<file path="src/rtl/seg_scan_ctrl_pkg.sv">
// Shared segment encodings for the RPM display path.
// Active-high segments: bit0=a .. bit6=g, bit7=dp.
package seg_scan_ctrl_pkg;

  localparam logic [7:0] SEG_BLANK = 8'h00;
  localparam logic [7:0] SEG_DASH  = 8'h40;

  localparam logic [7:0] SEG_0 = 8'h3F;
  localparam logic [7:0] SEG_1 = 8'h06;
  localparam logic [7:0] SEG_2 = 8'h5B;
  localparam logic [7:0] SEG_3 = 8'h4F;
  localparam logic [7:0] SEG_4 = 8'h66;
  localparam logic [7:0] SEG_5 = 8'h6D;
  localparam logic [7:0] SEG_6 = 8'h7D;
  localparam logic [7:0] SEG_7 = 8'h07;
  localparam logic [7:0] SEG_8 = 8'h7F;
  localparam logic [7:0] SEG_9 = 8'h6F;

  // Non-decimal nibbles render as a dash so a bad upstream value is visible.
  function automatic logic [7:0] digit_seg(input logic [3:0] digit);
    logic [7:0] s;
    case (digit)
      4'd0:    s = SEG_0;
      4'd1:    s = SEG_1;
      4'd2:    s = SEG_2;
      4'd3:    s = SEG_3;
      4'd4:    s = SEG_4;
      4'd5:    s = SEG_5;
      4'd6:    s = SEG_6;
      4'd7:    s = SEG_7;
      4'd8:    s = SEG_8;
      4'd9:    s = SEG_9;
      default: s = SEG_DASH;
    endcase
    return s;
  endfunction

endpackage

</file>
<file path="src/rtl/seg_scan_ctrl_lut.sv">
// Digit-to-segment lookup with dash and blank overrides; dash wins over blank.
module seg_lut
  import seg_scan_ctrl_pkg::*;
(
  input  logic [3:0] digit,
  input  logic       blank,
  input  logic       dash,
  output logic [7:0] seg_c
);

  always_comb begin
    seg_c = SEG_BLANK;
    if (dash) begin
      seg_c = SEG_DASH;
    end else if (!blank) begin
      seg_c = digit_seg(digit);
    end
  end

endmodule

</file>
<file path="src/rtl/seg_scan_ctrl.sv">
// Four-digit multiplexed display scanner with periodic snapshot, leading-zero
// blanking, per-slot dark gap and overflow dash.
module seg_scan_ctrl
  import seg_scan_ctrl_pkg::*;
#(
  parameter int unsigned REFRESH_DIV = 1000,
  parameter int unsigned BLANK_GAP   = 2,
  parameter int unsigned HOLD_SCANS  = 64
) (
  input  logic       clk,
  input  logic       reset,
  input  logic [3:0] dec0,
  input  logic [3:0] dec1,
  input  logic [3:0] dec2,
  input  logic [3:0] dec3,
  input  logic       ovf,
  output logic [7:0] seg,
  output logic [3:0] an,
  output logic       frame
);

  localparam int unsigned PRE_W  = (REFRESH_DIV > 1) ? $clog2(REFRESH_DIV) : 1;
  localparam int unsigned SCAN_W = (HOLD_SCANS > 1) ? $clog2(HOLD_SCANS) : 1;

  logic [PRE_W-1:0]  presc;
  logic [1:0]        idx;
  logic [SCAN_W-1:0] scan_cnt;
  logic [3:0][3:0]   snap_dig;
  logic              snap_ovf;
  logic              load_pending;

  logic              slot_end_c;
  logic              scan_end_c;
  logic              load_c;
  logic              in_gap_c;
  logic              blank_c;
  logic [3:0]        cur_dig_c;
  logic [7:0]        lut_seg_c;

  // Sequencing conditions derived from the current counter state.
  always_comb begin
    slot_end_c = (presc == PRE_W'(REFRESH_DIV - 1));
    scan_end_c = slot_end_c && (idx == 2'd3);
    load_c     = load_pending ||
                 (scan_end_c && (scan_cnt == SCAN_W'(HOLD_SCANS - 1)));
    in_gap_c   = (presc < PRE_W'(BLANK_GAP));
  end

  // A digit is a leading zero when it and every more significant digit are 0.
  always_comb begin
    cur_dig_c = snap_dig[idx];
    blank_c   = 1'b0;
    case (idx)
      2'd1:    blank_c = (snap_dig[3:1] == 12'd0);
      2'd2:    blank_c = (snap_dig[3:2] == 8'd0);
      2'd3:    blank_c = (snap_dig[3] == 4'd0);
      default: blank_c = 1'b0;
    endcase
  end

  seg_lut u_lut (
    .digit (cur_dig_c),
    .blank (blank_c),
    .dash  (snap_ovf),
    .seg_c (lut_seg_c)
  );

  // Counters, snapshot and registered outputs; outputs use pre-edge state.
  always_ff @(posedge clk) begin
    if (reset) begin
      presc        <= '0;
      idx          <= 2'd0;
      scan_cnt     <= '0;
      snap_dig     <= '0;
      snap_ovf     <= 1'b0;
      load_pending <= 1'b1;
      seg          <= SEG_BLANK;
      an           <= 4'd0;
      frame        <= 1'b0;
    end else begin
      presc <= slot_end_c ? '0 : presc + PRE_W'(1);
      if (slot_end_c) begin
        idx <= idx + 2'd1;
      end
      if (scan_end_c) begin
        scan_cnt <= (scan_cnt == SCAN_W'(HOLD_SCANS - 1)) ? '0 : scan_cnt + SCAN_W'(1);
      end
      frame <= load_c;
      if (load_c) begin
        snap_dig     <= {dec3, dec2, dec1, dec0};
        snap_ovf     <= ovf;
        load_pending <= 1'b0;
      end
      if (in_gap_c) begin
        an  <= 4'd0;
        seg <= SEG_BLANK;
      end else begin
        an  <= 4'(1) << idx;
        seg <= lut_seg_c;
      end
    end
  end

endmodule

</file>
<file path="config.mk">
export PLATFORM = ihp-sg13g2
export DESIGN_NAME = seg_scan_ctrl
export DESIGN_NICKNAME = d
export VERILOG_FILES = /design/src/rtl/seg_scan_ctrl_pkg.sv /design/src/rtl/seg_scan_ctrl_lut.sv /design/src/rtl/seg_scan_ctrl.sv
export SDC_FILE = /design/constraint.sdc
export NUM_CORES = 1
export LEC_CHECK = 0
export BUFFER_PORTS_ARGS = -buffer_cell sg13g2_buf_2
export CAP_MARGIN = 20
export CORE_UTILIZATION = 52
export CTS_CLUSTER_DIAMETER = 120
export DETAILED_ROUTE_END_ITERATION = 6
export PLACE_DENSITY_LB_ADDON = 0.08
export SYNTH_ARGS = -nofsm -noshare
export SYNTH_HDL_FRONTEND = slang
export SYNTH_HIERARCHICAL = 1
export SYNTH_SLANG_ARGS = --single-unit
</file>
<file path="constraint.sdc">
create_clock -name clk -period 1.3 [get_ports clk]
set_clock_uncertainty 0.2 [all_clocks]
set_input_delay 0.195 -clock clk [delete_from_list [all_inputs] [get_ports clk]]
set_output_delay 0.195 -clock clk [all_outputs]
set_load 0.005 [all_outputs]
</file>
Yosys cells after proc, flatten, opt, wreduce, memory -nomap -nowiden
Memory sizes are Yosys's and may differ from the RTL's.
Cells that the tools add are included.

word-level totals
  register bits after elaboration = 49
  ROM bits = 112
  input bits = 19
  output and inout bits = 13
  word-level logic and storage cells = 40
  memories = 1

memories
  name              depth  width  read ports  clocked after memory_dff  write ports  line                     RTL
  (name not given)  16     7      1           0                         0            seg_scan_ctrl_pkg.sv:22  case (digit)

operators by class
  add/sub/neg operators = 3
  magnitude comparators = 2
  equality and inequality tests = 5
  shift operators = 1
  multiplexer cells = 6
  reduce and logical (&&, ||, !) cells = 9

operators by type and width
  operator               number
  $mux 7                 2
  $logic_not 12->1       1
  $add 10x1->10 const B  1
  $eq 10x10->1 const B   1
  $lt 10x2->1 const B    1
  $bmux 4 s2             1
  $logic_not 8->1        1
  $add 6x1->6 const B    1
  $eq 6x6->1 const B     1
  $mux 6                 1
  $eq 2x2->1 const B     2
  $logic_not 4->1        1
  $mux 4                 1
  $reduce_or 2->1        2
  $reduce_or 4->1        1
  $shl 1x2->4 const A    1
  $lt 2x3->1 const B     1
  $pmux 1 s3             1
  $add 2x1->2 const B    1
  $eq 2x1->1 const B     1
  $logic_and 1x1->1      2
  $logic_or 1x1->1       1

Depth between registers and ports, before layout
An unclocked memory read counts as a cell.

  depth in word-level cells = 5
  mapped depth = 8

Cells and area by module
The synthesis kept the hierarchy.

modules (own cells, without submodules)
  module         instances  cells each  area each (um^2)  seq. area each (um^2)
  seg_scan_ctrl  1          211         4292.9            2400.5
  seg_lut        1          33          304.7             0.0

Worst setup path before layout
OpenSTA, ideal clock, no wires.

  path kind = register to register
  start point = register idx[0]
  end point = register seg[3]
  arrival time = 1131 ps
  required time = 983 ps
  slack = -148 ps
  stages on the path, launching flop included = 8
  cell sequence = dfrbpq_1 buf_1 mux4_1 inv_2 nand2_1 o21ai_1 a21oi_1 and2_1

on the way
  cells in the longest elaborated chain, start to end = 3
  elaborated cells between the ends (all ways) = 8
  classes of those cells = eq/ne: 3; mux: 3; reduce/logical: 1; memory: 1

RTL lines
  what                          line                 RTL
  from (decl)                   seg_scan_ctrl.sv:26  logic [1:0] idx;
  from (signal assigned)        seg_scan_ctrl.sv:83  idx <= idx + 2'd1;
  $bmux 4 s2                    seg_scan_ctrl.sv:51  cur_dig_c = snap_dig[idx];
  $mux 4 (not written as such)  seg_scan_ctrl.sv:51
  named net cur_dig_c[3]        seg_scan_ctrl.sv:37  logic [3:0] cur_dig_c;
  $mem_v2 16x7                  -
  to (signal assigned)          seg_scan_ctrl.sv:99  seg <= lut_seg_c;
  to (decl)                     seg_scan_ctrl.sv:17  output logic [7:0] seg,

The timed path passes the listed nets, and every way through them passes these cells. The select of a mux whose other input is x is not followed.
A chain may end at the register's enable or synchronous reset.

Worst setup path in the final report
Ends and elaborated chain as after synthesis.

==> out/results.md <==
| Quantity | This run |
|:---|:---|
| Run status | finished clean |
| Antenna diode count | 0 |
| Post-route antenna net violation count | 0 |
| I/O Buffers | 31 |
| Synth Cell Area | 0.00460 sq mm |
| Worst Hold Class | input port to flip-flop |
| Maximum fanout count along the critical path | 7 |
| Number of DRC violations after detailed routing | 0 |
| Post-synthesis xor/xnor area fraction | 2.84% |
| H-tree lvl count | 3 |
| Fill cell instance count of the final layout | 417 |
| Number of endpoints failing setup at the final stage | 0 |
| Clock period minus worst slack | 1300 ps |
| CTS buffer count | 9 |
| Root Driver | sg13g2_buf_4 |
| Top cell type by total area after synthesis | sg13g2_dfrbpq_1 |
| Maximum cell stage delay along the critical path | 260 ps |
| Final #Nets | 401 |
| Mean instance size in the synthesized netlist | 18.8 sq um |
| Leakage | 192 nW |
| Average wire per standard cell | 18.5 um |
| TritonCTS clock tree | built |
| Type of the worst setup path | flip-flop to flip-flop |
| Via count of the first global-routing pass | 2046 |
| Vias | 1932 |
| Netlist cell types | 35 |
| Share of the yosys chip area belonging to registers | 52.2% |
| DPL Wire Length | 5.31 mm |
| Slew of the pin with the lowest slew margin | 192 ps |
| Largest family of logic cells by synthesized area | simple AND/OR/NAND/NOR gates |
| Yosys top cell area share | 52.2% |
| Worst-path cell chain | buf_8 -> mux4_1 -> buf_2 -> a21oi_1 -> o21ai_1 -> a21oi_1 -> and2_1 |
| Total global routing overflow | 0 |
| Number of max-fanout violations in the final report | 0 |
| Number of slew-limit violations in the final report | 0 |
| Tightest slew margin relative to the limit | 92.3% |
| Gp weighted congestion | 0.485 |
| Number of warnings reported in the yosys synthesis log | 4 |
| Highest attainable clock frequency | 770 MHz |
| Initial antenna violation count | 0 |
| Slowest cell on the critical path | sg13g2_mux4_1 |
| Simple logic cell fraction of the synthesized area | 22.3% |
| Setup TNS | 0 ps |
| Most frequent cell on the critical path | sg13g2_a21oi_1 |
| Num ports | 32 |
| Top cells by area, synth | sg13g2_dfrbpq_1, sg13g2_nor2b_1, sg13g2_mux2_1 |
| Required time at the worst-slack endpoint | 1220 ps |
| Share of layout cells above drive strength 1 | 22.0% |
| Final standard cell utilization of the core | 69.6% |
| Count of final hold-check violations | 0 |
| Chip height | 129 um |
| Clock input transition at the sequential cells of the worst setup and hold paths | 50 ps |
| Primary flip-flop cell chosen by synthesis mapping | sg13g2_dfrbpq_1 |
| IR Drop Worst-Case VDD | 0.00550 V |
| Cells on worst reg2reg path | 7 |
| CORE AREA | 0.00849 sq mm |
| Sink count of the clock tree | 49 |
| Vias per cell | 4.99 |
| Category of the worst setup path launch point | flip-flop |
| Largest net degree at the start of global routing | 9 |
| All-layer global routing usage | 6.28% |
| Total power divided by cell area | 508 mW/mm^2 |
| Synthesized-area fraction occupied by ao, oa, aoi and oai cells | 6.39% |
| First-pass DRT Iterations | 4 |
| Number of cells on the worst hold path | 3 |
| Max-cap violations | 0 |
| Area growth from synthesis to layout | 28.5% |
| Number of synthesized register bits | 49 |
| Proportion of synthesized area in mux cells | 11.4% |
| Die Area | 0.0166 sq mm |
| Initial core utilization | 54.1% |
| Synthesized instance count | 244 |
| Number of DRC markers in iteration 0 | 150 |
| Worst skew pair latency | 240 ps |
| Site Rows | 24 |
| Endpoint type of the worst setup path | flip-flop |
| Post-route clock period utilization | 99.9% |
| First-pass GRT wire length | 11.5 mm |
| RSZ-0062 raised after global routing | yes |
| Worst slack, placed | -38.2 ps |
| Worst path setup slack after routing | 0.902 ps |
| Die boundary width | 129 um |
| Number of buffers on the longest clock path | 2 |
| Arrival time of the worst setup path | 1220 ps |
| Wire length after detailed routing | 7.15 mm |
| Number of tap cells inserted | 0 |
==> metrics by stage <==
| step | hold WS (ps) | instance area [sq um] | cells | total power [mW] |
|---|---|---|---|---|
| final | 16.1 | 5910 | 387 | 3.00 |
| after global routing | 3.32 | 5910 | 387 | 3.11 |
| after CTS | 3.66 | 5690 | 373 | 3.00 |
| after detailed placement | 108 | 5460 | 355 | 2.39 |
| after global placement | 102 | 5460 | 355 | 2.39 |
| after floorplan | 52.3 | 4960 | 292 | 2.32 |
==> flip-flops by register name, indices dropped and copies added (netlist names) <==
| register | flops |
|---|---|
| an | 4 |
| frame | 1 |
| idx | 2 |
| load_pending | 1 |
| presc | 10 |
| scan_cnt | 6 |
| seg | 8 |
| snap_dig | 16 |
| snap_ovf | 1 |
==> worst max-delay path: cells and delay by family (launching register included) <==
kind            cells  cell delay [ps]
simple gates        1               90
mux                 1              260
flops               1              200
buf+inv             2              190
compound gates      3              250
==> cell type report <==
type,count,area (sq um),area share (%)
clock buffers,9,131,2.21
clock inverters,7,38.1,0.645
inverters,7,43.5,0.737
multi-input cells,173,2040,34.6
flip-flops and latches,49,2410,40.8
tie cells,50,363,6.14
repair buffers,92,882,14.9
==> cells by family after synthesis <==
family                 after synthesis
XOR/XNOR                             9
buffers and inverters               20
AO/OA/AOI/OAI                       30
other                                2
flip-flops                          49
multiplexers                        24
AND/OR/NAND/NOR                    110
==> placed cells by master, fill, tap and decap left out, types with 3 or more instances in the layout <==
cell type,n
sg13g2_a21oi_1,9
sg13g2_a21oi_2,5
sg13g2_and2_1,12
sg13g2_and4_1,3
sg13g2_buf_1,39
sg13g2_buf_2,41
sg13g2_buf_4,12
sg13g2_buf_8,5
sg13g2_dfrbpq_1,45
sg13g2_dfrbpq_2,4
sg13g2_dlygate4sd3_1,4
sg13g2_inv_1,11
sg13g2_inv_2,3
sg13g2_mux2_1,14
sg13g2_mux2_2,6
sg13g2_mux4_1,4
sg13g2_nand2_1,5
sg13g2_nand3_1,9
sg13g2_nand3b_1,3
sg13g2_nand4_1,3
sg13g2_nor2_1,17
sg13g2_nor2b_1,38
sg13g2_nor3_1,3
sg13g2_nor4_2,3
sg13g2_o21ai_1,12
sg13g2_tiehi,49
sg13g2_xnor2_1,3
sg13g2_xor2_1,6
==> power by group <==
group          total, mW  switching, mW  internal (mW)
registers           2.13         0.0196           2.11
logic              0.271          0.120          0.151
clock network      0.603          0.332          0.271
total               3.00          0.471           2.53
==> synthesized netlist by cell type (all sizes together) (4+ instances only) <==
library cell,number
nor2,18
nand2,6
dfrbpq,49
nor2b,38
mux4,4
a21oi,14
inv,7
buf,13
nor3,5
and2,12
o21ai,12
xor2,6
mux2,20
nor4,4
nand3,9
==> path summary, 6_finish.rpt <==
kind / endpoint / slack (ps) / startpoint
worst max-delay path: seg[3] / 0.9 / idx[0]
worst min register to register: scan_cnt[4] / 120 / scan_cnt[4]
worst max register to register: seg[3] / 0.9 / idx[0]
worst min-delay path: snap_dig[3] / 20 / dec0[3]
==> layer usage <==
metal | wire (um) | track usage (%) | vias to the layer above | part of all wire, %
Metal1 | - | - | 1106 | -
Metal2 | 4020 | 15.5 | 813 | 56
Metal3 | 3070 | 10.2 | 13 | 43
Metal4 | 56 | 0 | 0 | 0.78
Metal5 | 0 | 0 | - | 0
==> timing repair <==
action,in CTS,in global routing
pin swaps,1,10
setup buffers,1,11
endpoints found under the setup margin,12,35
hold buffers,1,3
hold endpoints to repair,3,3
resized for setup,5,17
Power figures use the tool's default switching activity.
